==> src/rtl/vic_pkg.sv <==
// Shared types and constants for the vectored interrupt controller.
// Config nibble layout per source: {level, fall, rise, enable}.
package vic_pkg;

    typedef enum logic [1:0] {
        IDLE    = 2'd0,
        REQ     = 2'd1,
        SERVICE = 2'd2
    } vic_state_t;

    localparam int CFG_EN   = 0;
    localparam int CFG_RISE = 1;
    localparam int CFG_FALL = 2;
    localparam int CFG_LVL  = 3;

endpackage

==> src/rtl/vic_irq_ctrl_if.sv <==
// CPU-side request/acknowledge/end-of-interrupt handshake of the VIC.
// master = interrupt controller, slave = CPU interrupt entry logic.
interface vic_irq_ctrl_if #(
    parameter int N_SRC = 31,
    localparam int AW   = $clog2(N_SRC)
);
    logic          irq;
    logic [AW-1:0] irq_addr;
    logic          pending;
    logic          ack;
    logic          eoi;

    modport master (output irq, output irq_addr, output pending, input ack, input eoi);
    modport slave  (input irq, input irq_addr, input pending, output ack, output eoi);
endinterface

==> src/rtl/vic_src_cell.sv <==
// One interrupt source: optional input synchronizer (VIC_SYNC_EN), edge
// detection against the previous sample, and the pending bit.
module vic_src_cell
    import vic_pkg::*;
(
    input  logic       i_clk,
    input  logic       i_rst,
    input  logic       i_ext,
    input  logic [3:0] i_cfg,
    input  logic       i_clr,
    output logic       o_pend
);

    logic w_s;

`ifdef VIC_SYNC_EN
    logic r_sync1, r_sync2;

    // Reset to the live line so a line held high across reset is not an edge.
    always_ff @(posedge i_clk) begin
        if (i_rst) begin
            r_sync1 <= i_ext;
            r_sync2 <= i_ext;
        end else begin
            r_sync1 <= i_ext;
            r_sync2 <= r_sync1;
        end
    end
    assign w_s = r_sync2;
`else
    assign w_s = i_ext;
`endif

    logic r_prev;
    logic r_pend;
    logic w_rise, w_fall, w_evt, w_edge_mode;

    always_ff @(posedge i_clk) r_prev <= w_s;

    assign w_rise      = w_s & ~r_prev;
    assign w_fall      = ~w_s & r_prev;
    assign w_edge_mode = i_cfg[CFG_RISE] | i_cfg[CFG_FALL];
    assign w_evt       = (i_cfg[CFG_RISE] & w_rise) | (i_cfg[CFG_FALL] & w_fall);

    // A new event beats an acknowledge clear landing in the same cycle.
    always_ff @(posedge i_clk) begin
        if (i_rst)                 r_pend <= 1'b0;
        else if (!i_cfg[CFG_EN])   r_pend <= 1'b0;
        else if (!w_edge_mode)     r_pend <= (w_s == i_cfg[CFG_LVL]);
        else if (w_evt)            r_pend <= 1'b1;
        else if (i_clr)            r_pend <= 1'b0;
    end

    assign o_pend = r_pend;

endmodule

==> src/rtl/vic_irq_ctrl.sv <==
// Vectored interrupt controller top: source cells, fixed lowest-index-wins
// priority, IDLE/REQ/SERVICE handshake FSM. Option macro: VIC_SYNC_EN.
module vic_irq_ctrl
    import vic_pkg::*;
#(
    parameter int N_SRC = 31,
    localparam int AW   = $clog2(N_SRC)
) (
    input  logic               i_clk,
    input  logic               i_rst,
    input  logic [N_SRC-1:0]   i_ext,
    input  logic [4*N_SRC-1:0] i_reg,
    input  logic               i_en,
    vic_irq_ctrl_if.master     cpu
);

    vic_state_t       r_state, w_state_nxt;
    logic [AW-1:0]    r_addr;
    logic             r_opend;
    logic [N_SRC-1:0] w_pend;
    logic [N_SRC-1:0] w_clr;
    logic [N_SRC-1:0] w_mask;
    logic [AW-1:0]    w_win;
    logic             w_any;
    logic             w_ack_take;

    assign w_ack_take = (r_state == REQ) && cpu.ack;

    for (genvar gi = 0; gi < N_SRC; gi++) begin : g_src
        assign w_clr[gi] = w_ack_take && (r_addr == AW'(gi));

        vic_src_cell u_cell (
            .i_clk  (i_clk),
            .i_rst  (i_rst),
            .i_ext  (i_ext[gi]),
            .i_cfg  (i_reg[4*gi +: 4]),
            .i_clr  (w_clr[gi]),
            .o_pend (w_pend[gi])
        );
    end

    always_comb begin
        w_win = '0;
        for (int i = N_SRC - 1; i >= 0; i--) begin
            if (w_pend[i]) w_win = AW'(i);
        end
    end
    assign w_any = |w_pend;

    // An ack in the same cycle that i_en falls still completes the handshake.
    always_comb begin
        w_state_nxt = r_state;
        case (r_state)
            IDLE:    if (i_en && w_any) w_state_nxt = REQ;
            REQ: begin
                if (cpu.ack)   w_state_nxt = SERVICE;
                else if (!i_en) w_state_nxt = IDLE;
            end
            SERVICE: if (cpu.eoi) w_state_nxt = IDLE;
            default: w_state_nxt = IDLE;
        endcase
    end

    // While presenting, the presented source is not "another" pending one.
    assign w_mask = (r_state == REQ) ? (N_SRC'(1) << r_addr) : '0;

    always_ff @(posedge i_clk) begin
        if (i_rst) begin
            r_state <= IDLE;
            r_addr  <= '0;
            r_opend <= 1'b0;
        end else begin
            r_state <= w_state_nxt;
            if (r_state == IDLE && w_state_nxt == REQ) r_addr <= w_win;
            r_opend <= |(w_pend & ~w_mask);
        end
    end

    assign cpu.irq      = (r_state == REQ);
    assign cpu.irq_addr = r_addr;
    assign cpu.pending  = r_opend;

endmodule
==> src/flat_wrapper.sv <==
// flat-port wrapper written by rule: the top's interface ports become plain ports
module vic_irq_ctrl_flat import vic_pkg::*;
#(
    parameter int N_SRC = 31,
    localparam int AW   = $clog2(N_SRC)
)
  (i_clk, i_rst, i_ext, i_reg, i_en, cpu_irq, cpu_irq_addr, cpu_pending, cpu_ack, cpu_eoi);
  vic_irq_ctrl_if #(.N_SRC(N_SRC)) cpu_i ();
  input  logic i_clk;
  input  logic i_rst;
  input  logic [N_SRC-1:0] i_ext;
  input  logic [4*N_SRC-1:0] i_reg;
  input  logic i_en;
  output wire logic [$bits(cpu_i.irq)-1:0] cpu_irq;
  output wire logic [$bits(cpu_i.irq_addr)-1:0] cpu_irq_addr;
  output wire logic [$bits(cpu_i.pending)-1:0] cpu_pending;
  input wire logic [$bits(cpu_i.ack)-1:0] cpu_ack;
  input wire logic [$bits(cpu_i.eoi)-1:0] cpu_eoi;
  assign cpu_irq = cpu_i.irq;
  assign cpu_irq_addr = cpu_i.irq_addr;
  assign cpu_pending = cpu_i.pending;
  assign cpu_i.ack = cpu_ack;
  assign cpu_i.eoi = cpu_eoi;
  vic_irq_ctrl #(.N_SRC(N_SRC)) u_core (.i_clk(i_clk), .i_rst(i_rst), .i_ext(i_ext), .i_reg(i_reg), .i_en(i_en), .cpu(cpu_i));
endmodule
==> config.mk <==
export PLATFORM = asap7
export DESIGN_NAME = vic_irq_ctrl_flat
export DESIGN_NICKNAME = d
export VERILOG_FILES = /design/src/rtl/vic_pkg.sv /design/src/rtl/vic_irq_ctrl_if.sv /design/src/rtl/vic_src_cell.sv /design/src/rtl/vic_irq_ctrl.sv /design/src/flat_wrapper.sv
export SDC_FILE = /design/constraint.sdc
export NUM_CORES = 1
export LEC_CHECK = 0
export BUFFER_PORTS_ARGS = -buffer_cell BUFx2_ASAP7_75t_R
export CAP_MARGIN = 15
export CORE_ASPECT_RATIO = 2
export CORE_UTILIZATION = 44
export CORNER = TC
export CTS_BUF_LIST = BUFx8_ASAP7_75t_R
export DETAILED_ROUTE_END_ITERATION = 7
export PLACE_DENSITY_LB_ADDON = 0.12
export SYNTH_ARGS = -nofsm -noshare
export SYNTH_HDL_FRONTEND = slang
export SYNTH_HIERARCHICAL = 1
export SYNTH_MINIMUM_KEEP_SIZE = 0
export SYNTH_SLANG_ARGS = --single-unit
==> constraint.sdc <==
# times in ps, capacitances in fF
create_clock -name i_clk -period 420 [get_ports i_clk]
set_clock_uncertainty 20 [all_clocks]
set_input_delay 42 -clock i_clk [delete_from_list [all_inputs] [get_ports i_clk]]
set_output_delay 42 -clock i_clk [all_outputs]
set_load 2 [all_outputs]
==> out/qor.txt, run 1 <==
Synth Instances: 634
Initial Utilization: 0.446
worst-path cell chain: INVx3, AND2x6, NAND2x1, OA21x2, OR4x1, OR5x1, OR5x1, OA21x2
M4 wire length: 144 um
Core Area: 174 um^2
max-cap check violation count: 0
Die Ht: 20.8 um
CTS Buf Count: 9
area added between synthesis and finish: 27.9%
CP max stage delay: 91 ps
design area: 99.2 um^2
Post-CTS Setup Bufs: 0
H-tree Lvls: 3
maximum buffer depth of the clock tree: 2
clk root buf: BUFx8
fmax: 2640 MHz
Multi-input gate area: 49.6 um^2
routability cong.: 0.639
Tot GR Track Use: 0.102
Rows: 69
vias per inst: 6.34
critical path arrival: 407 ps
DRT Pass-1 Iters: 4
ant diodes: 0
vias: 6376
first-pass GRT wire length: 3.02 mm
Mapped Area: 77.6 um^2
Final Hold Viols: 0
syn_nets: 794
antenna viol nets, final: 0
Critical Path RT: 449 ps
WS Path Type: reg -> reg
Buf/Inv on CP: 1
vias in the first global route: 6621
layout cell share with drive strength beyond 1: 0.507
DRT iter0 DRCs: 96
status: finished, final reports clean
CP top delay family: simple AND/OR/NAND/NOR gates
Rel. slew slack: 0.478
Top Metal Used: M5
register area: 20.4 um^2
M3 routed WL: 1.07 mm
drc violations: 0
slowest CP cell: DFFHQNx1
FILL cells: 979
DIE AREA: 237 um^2
port bufs: 166
Sink Count: 70
Pleak: 83.9 nW
crit path time final: 378 ps
grt ovf: 0
Slew @ Worst Pin: 167 ps
Final nets: 1024
CP Capture Type: flip-flop
largest net degree at the start of global routing: 37
WL final: 1.97 mm
VDD IR max: 0.00193 V
Final period util: 0.901
Seq/Total Area, Yosys: 0.263
Synth cell types: 39
syn avg cell area: 0.122 um^2
crit start category: flip-flop
power density cells: 5690 nW/um^2
Ports: 167
DR WL/cell: 1.95 um
CTS resizes: 0
largest fanout on the critical path: 11
Yosys Warn Count: 64
RSZ-0062 raised after global routing: no
synthesis-stage register bit count: 70
Setup-failing EPs final: 0
Final HPWL DP: 1.64 mm
DRT M2 WL: 587 um
Setup TNS: 0 ps
later-pin clock latency in the skew report: 54 ps
Post-DP Area: 92.5 um^2
CTS clk-pin slew, worst paths: 15 ps
hold_buf cts: 63
die width: 11.4 um
Slew Viols, Final: 0
worst min path class: in -> reg
CTS tree: built
## tightest hold or removal path: cells and delay by family
kind,cells,cell delay (ps)
buffers and inverters,1,16
AO/OA/AOI/OAI,1,23
AND/OR/NAND/NOR,1,11
## metal layers
metal | GRT usage | vias to the layer above
M7 | 0 | -
M2 | 0.167 | 3311
M4 | 0.0308 | 133
M6 | 0 | 0
M3 | 0.238 | 355
M1 | - | 2577
M5 | 0.0543 | 0
## metrics by stage
stage               total power, W  std cells  utilization  setup slack, ps  hold slack, ps
CTS                       0.000567       1006        0.570             45.1            1.72
floorplan                 0.000344        634            -             74.0            11.4
detailed placement        0.000399        928        0.532             49.5            34.7
global placement          0.000397        928        0.532             53.9            34.4
finish                    0.000565       1006        0.570             41.7            4.51
global route              0.000581       1006        0.570             35.6            2.05
## power breakdown
group,internal (W),switching (W)
Sequential,0.000208,0.0000114
Combinational,0.0000960,0.0000888
Clock,0.0000902,0.0000705
Total,0.000394,0.000171
## layout make-up
cell class | count | area share
multi-input combinational | 426 | 0.500
sequential | 70 | 0.206
timing repair buffer | 231 | 0.170
inverter | 126 | 0.0629
tap | 138 | 0.0405
clock buffer | 11 | 0.0194
clock inverter | 4 | 0.00191
## sequential cells by signal, summed over array words and instances, names as in the netlist
signal / flops
u_core/cpu.irq_addr: 5
u_core/cpu.pending: 1
u_core/g_src.u_cell/o_pend: 31
u_core/g_src.u_cell/r_prev: 31
u_core/r_state: 2
## worst paths after layout
kind	startpoint	endpoint	slack (ps)	cells past startpoint
setup / recovery	u_core/cpu.irq_addr[2]$_SDFFE_PP0P_	u_core/cpu.pending$_SDFF_PP0_	42	8
hold / removal	i_reg[98]	u_core/g_src[24].u_cell/o_pend$_SDFFE_PP0P_	5	3
setup reg to reg	u_core/cpu.irq_addr[2]$_SDFFE_PP0P_	u_core/cpu.pending$_SDFF_PP0_	42	8
hold reg to reg	u_core/r_state[0]$_SDFF_PP0_	u_core/r_state[1]$_SDFF_PP0_	57	2
## cell usage in the layout, fill, tap and decap left out, drive strengths merged
| master | instances |
|---|---|
| AOI21 | 9 |
| AND5 | 3 |
| NOR3 | 31 |
| OR3 | 13 |
| OA21 | 27 |
| OR4 | 18 |
| BUF | 242 |
| AO221 | 2 |
| DFFHQN | 70 |
| NAND2 | 14 |
| AOI211 | 1 |
| AO21 | 47 |
| XOR2 | 31 |
| OR5 | 5 |
| INV | 130 |
| OA31 | 31 |
| OA211 | 37 |
| AND3 | 49 |
| AND2 | 47 |
| AND4 | 11 |
| OR2 | 5 |
| NOR2 | 44 |
| OAI21 | 1 |
## synthesized netlist by cell type, drive strengths merged
cell | count | area [um^2]
OR3 | 13 | 1.15
INV | 126 | 6.24
OAI21 | 1 | 0.117
NOR3 | 31 | 4.97
OA21 | 27 | 2.76
NAND2 | 14 | 1.28
AO21 | 47 | 4.11
DFFHQN | 70 | 20.4
OA211 | 37 | 4.32
AND5 | 3 | 0.350
OR2 | 5 | 0.437
AOI21 | 9 | 1.05
OR5 | 5 | 0.598
AO221 | 2 | 0.306
BUF | 12 | 1.39
NOR2 | 44 | 3.91
AND2 | 47 | 4.49
AOI211 | 1 | 0.175
XOR2 | 31 | 5.42
AND3 | 49 | 4.29
AND4 | 11 | 1.20
OA31 | 31 | 6.78
OR4 | 18 | 1.88
## kinds of logic (layout without fill, tap and decap cells)
kind of cell	count (synthesis)	after routing	share of synthesized area
flip-flops	70	70	0.263
AND/OR/NAND/NOR	240	240	0.316
XOR/XNOR	31	31	0.0699
AO/OA/AOI/OAI	155	155	0.253
buffers and inverters	138	372	0.0982
Power figures use the tool's default switching activity.
==> run 2: changes to the inputs <==
clock period = 410 ps   (was 420 ps; I/O delays follow)
==> out/qor.txt, run 2 (synthesis results as in run 1) <==
sequential power share: 0.388
Clock Power Share: 0.285
later-pin clock latency in the skew report: 54 ps
antenna viol nets, final: 0
internal power: 0.000404 W
WS Path Type: reg -> reg
first-pass GRT wire length: 2.99 mm
drc violations: 0
Final Hold Viols: 0
Final nets: 1025
fmax: 2610 MHz
hold slack final: 3.06 ps
CTS Buf Count: 9
Rows: 69
fin util: 0.571
CTS clk-pin slew, worst paths: 15 ps
Tot Pwr: 0.000579 W
CP Capture Type: flip-flop
Core Area: 174 um^2
layout cell share with drive strength beyond 1: 0.507
ant diodes: 0
routability cong.: 0.654
power density cells: 5830 nW/um^2
area added between synthesis and finish: 28.0%
Comb pwr share: 0.328
H-tree Lvls: 3
Setup-failing EPs final: 0
Post-CTS Setup Bufs: 0
most common cell after layout, fill and taps aside: BUFx2
largest net degree at the start of global routing: 37
crit start category: flip-flop
Setup TNS: 0 ps
status: finished, final reports clean
die width: 11.4 um
grt ovf: 0
largest fanout on the critical path: 11
Buf/Inv on CP: 1
M3 routed WL: 1.06 mm
DRT M2 WL: 564 um
max-cap check violation count: 0
DRT Pass-1 Iters: 4
Rel. slew slack: 0.487
Critical Path RT: 438 ps
CP max stage delay: 91 ps
Switch Pwr: 0.000175 W
Slew @ Worst Pin: 164 ps
maximum buffer depth of the clock tree: 2
port bufs: 166
DIE AREA: 237 um^2
worst-path cell chain: INVx3, AND2x6, NAND2x1, OA21x2, OR4x1, OR5x1, OR5x1, OA21x2
most frequent cells in the layout: 229 x BUFx2, 92 x INVx1, 70 x DFFHQNx1, 49 x AND3x1, 47 x AO21x1
CTS tree: built
crit path time final: 383 ps
Final period util: 0.933
Tot GR Track Use: 0.101
vias: 6307
slowest CP cell: DFFHQNx1
worst min path class: in -> reg
DR WL/cell: 1.92 um
vias per inst: 6.26
critical path arrival: 411 ps
Initial Utilization: 0.446
Pleak: 84.0 nW
Ports: 167
RSZ-0062 raised after global routing: no
Sw Ratio: 0.302
DRT iter0 DRCs: 90
vias in the first global route: 6679
Die Ht: 20.8 um
Final HPWL DP: 1.62 mm
Sink Count: 70
Slew Viols, Final: 0
VDD IR max: 0.00208 V
CP top delay family: simple AND/OR/NAND/NOR gates
WL final: 1.94 mm
M4 wire length: 140 um
FILL cells: 1000
clk root buf: BUFx8
[run 2: stage by stage]
step / cell area (um^2) / cells / worst slack, ps
floorplan: 77.6 / 634 / 64.0
global placement: 92.6 / 929 / 41.7
detailed placement: 92.6 / 929 / 35.6
CTS: 99.3 / 1007 / 32.2
global route: 99.3 / 1007 / 21.5
finish: 99.3 / 1007 / 27.4
[run 2: layout make-up]
type,count,area (um^2),share of cell area
clock inverters,4,0.190,0.00191
multi-input cells,426,49.6,0.499
well taps,138,4.02,0.0405
flip-flops and latches,70,20.4,0.205
inverters,126,6.24,0.0628
clock buffers,11,1.92,0.0194
repair buffers,232,17.0,0.171
[run 2: timing repair]
action                    in CTS  in global routing
hold buffers                  63                  0
hold endpoints to repair      32                  0
gates resized for setup        0                  0
[run 2: metal layers]
metal | up-vias | part of all wire | track usage
M7 | - | 0 | 0
M6 | 4 | 0 | 0
M5 | 4 | 0.088 | 0.0623
M4 | 123 | 0.072 | 0.0300
M3 | 369 | 0.55 | 0.235
M2 | 3225 | 0.29 | 0.160
M1 | 2582 | - | -
[run 2: worst paths after layout]
path                                  startpoint  cells after the start                                           to  slack (ps)
min                                   i_reg[102]                      3  u_core/g_src[25].u_cell/o_pend$_SDFFE_PP0P_           3
max reg2reg  u_core/cpu.irq_addr[2]$_SDFFE_PP0P_                      8                u_core/cpu.pending$_SDFF_PP0_          27
min reg2reg         u_core/r_state[0]$_SDFF_PP0_                      2                 u_core/r_state[1]$_SDFF_PP0_          60
max          u_core/cpu.irq_addr[2]$_SDFFE_PP0P_                      8                u_core/cpu.pending$_SDFF_PP0_          27
[run 2: tightest hold or removal path, delay by kind of cell]
family	cells	cell delay [ps]
buffers and inverters	1	16
AND/OR/NAND/NOR	1	11
AO/OA/AOI/OAI	1	23
[run 2: power by group through the flow]
stage | logic [W] | clock network, W | registers, W
2_1_floorplan | 0.000126 | 0 | 0.000226
3_3_place_gp | 0.000177 | 0 | 0.000230
3_5_place_dp | 0.000179 | 0 | 0.000230
4_1_cts | 0.000189 | 0.000167 | 0.000224
5_1_grt | 0.000197 | 0.000173 | 0.000225
6_report | 0.000190 | 0.000165 | 0.000224
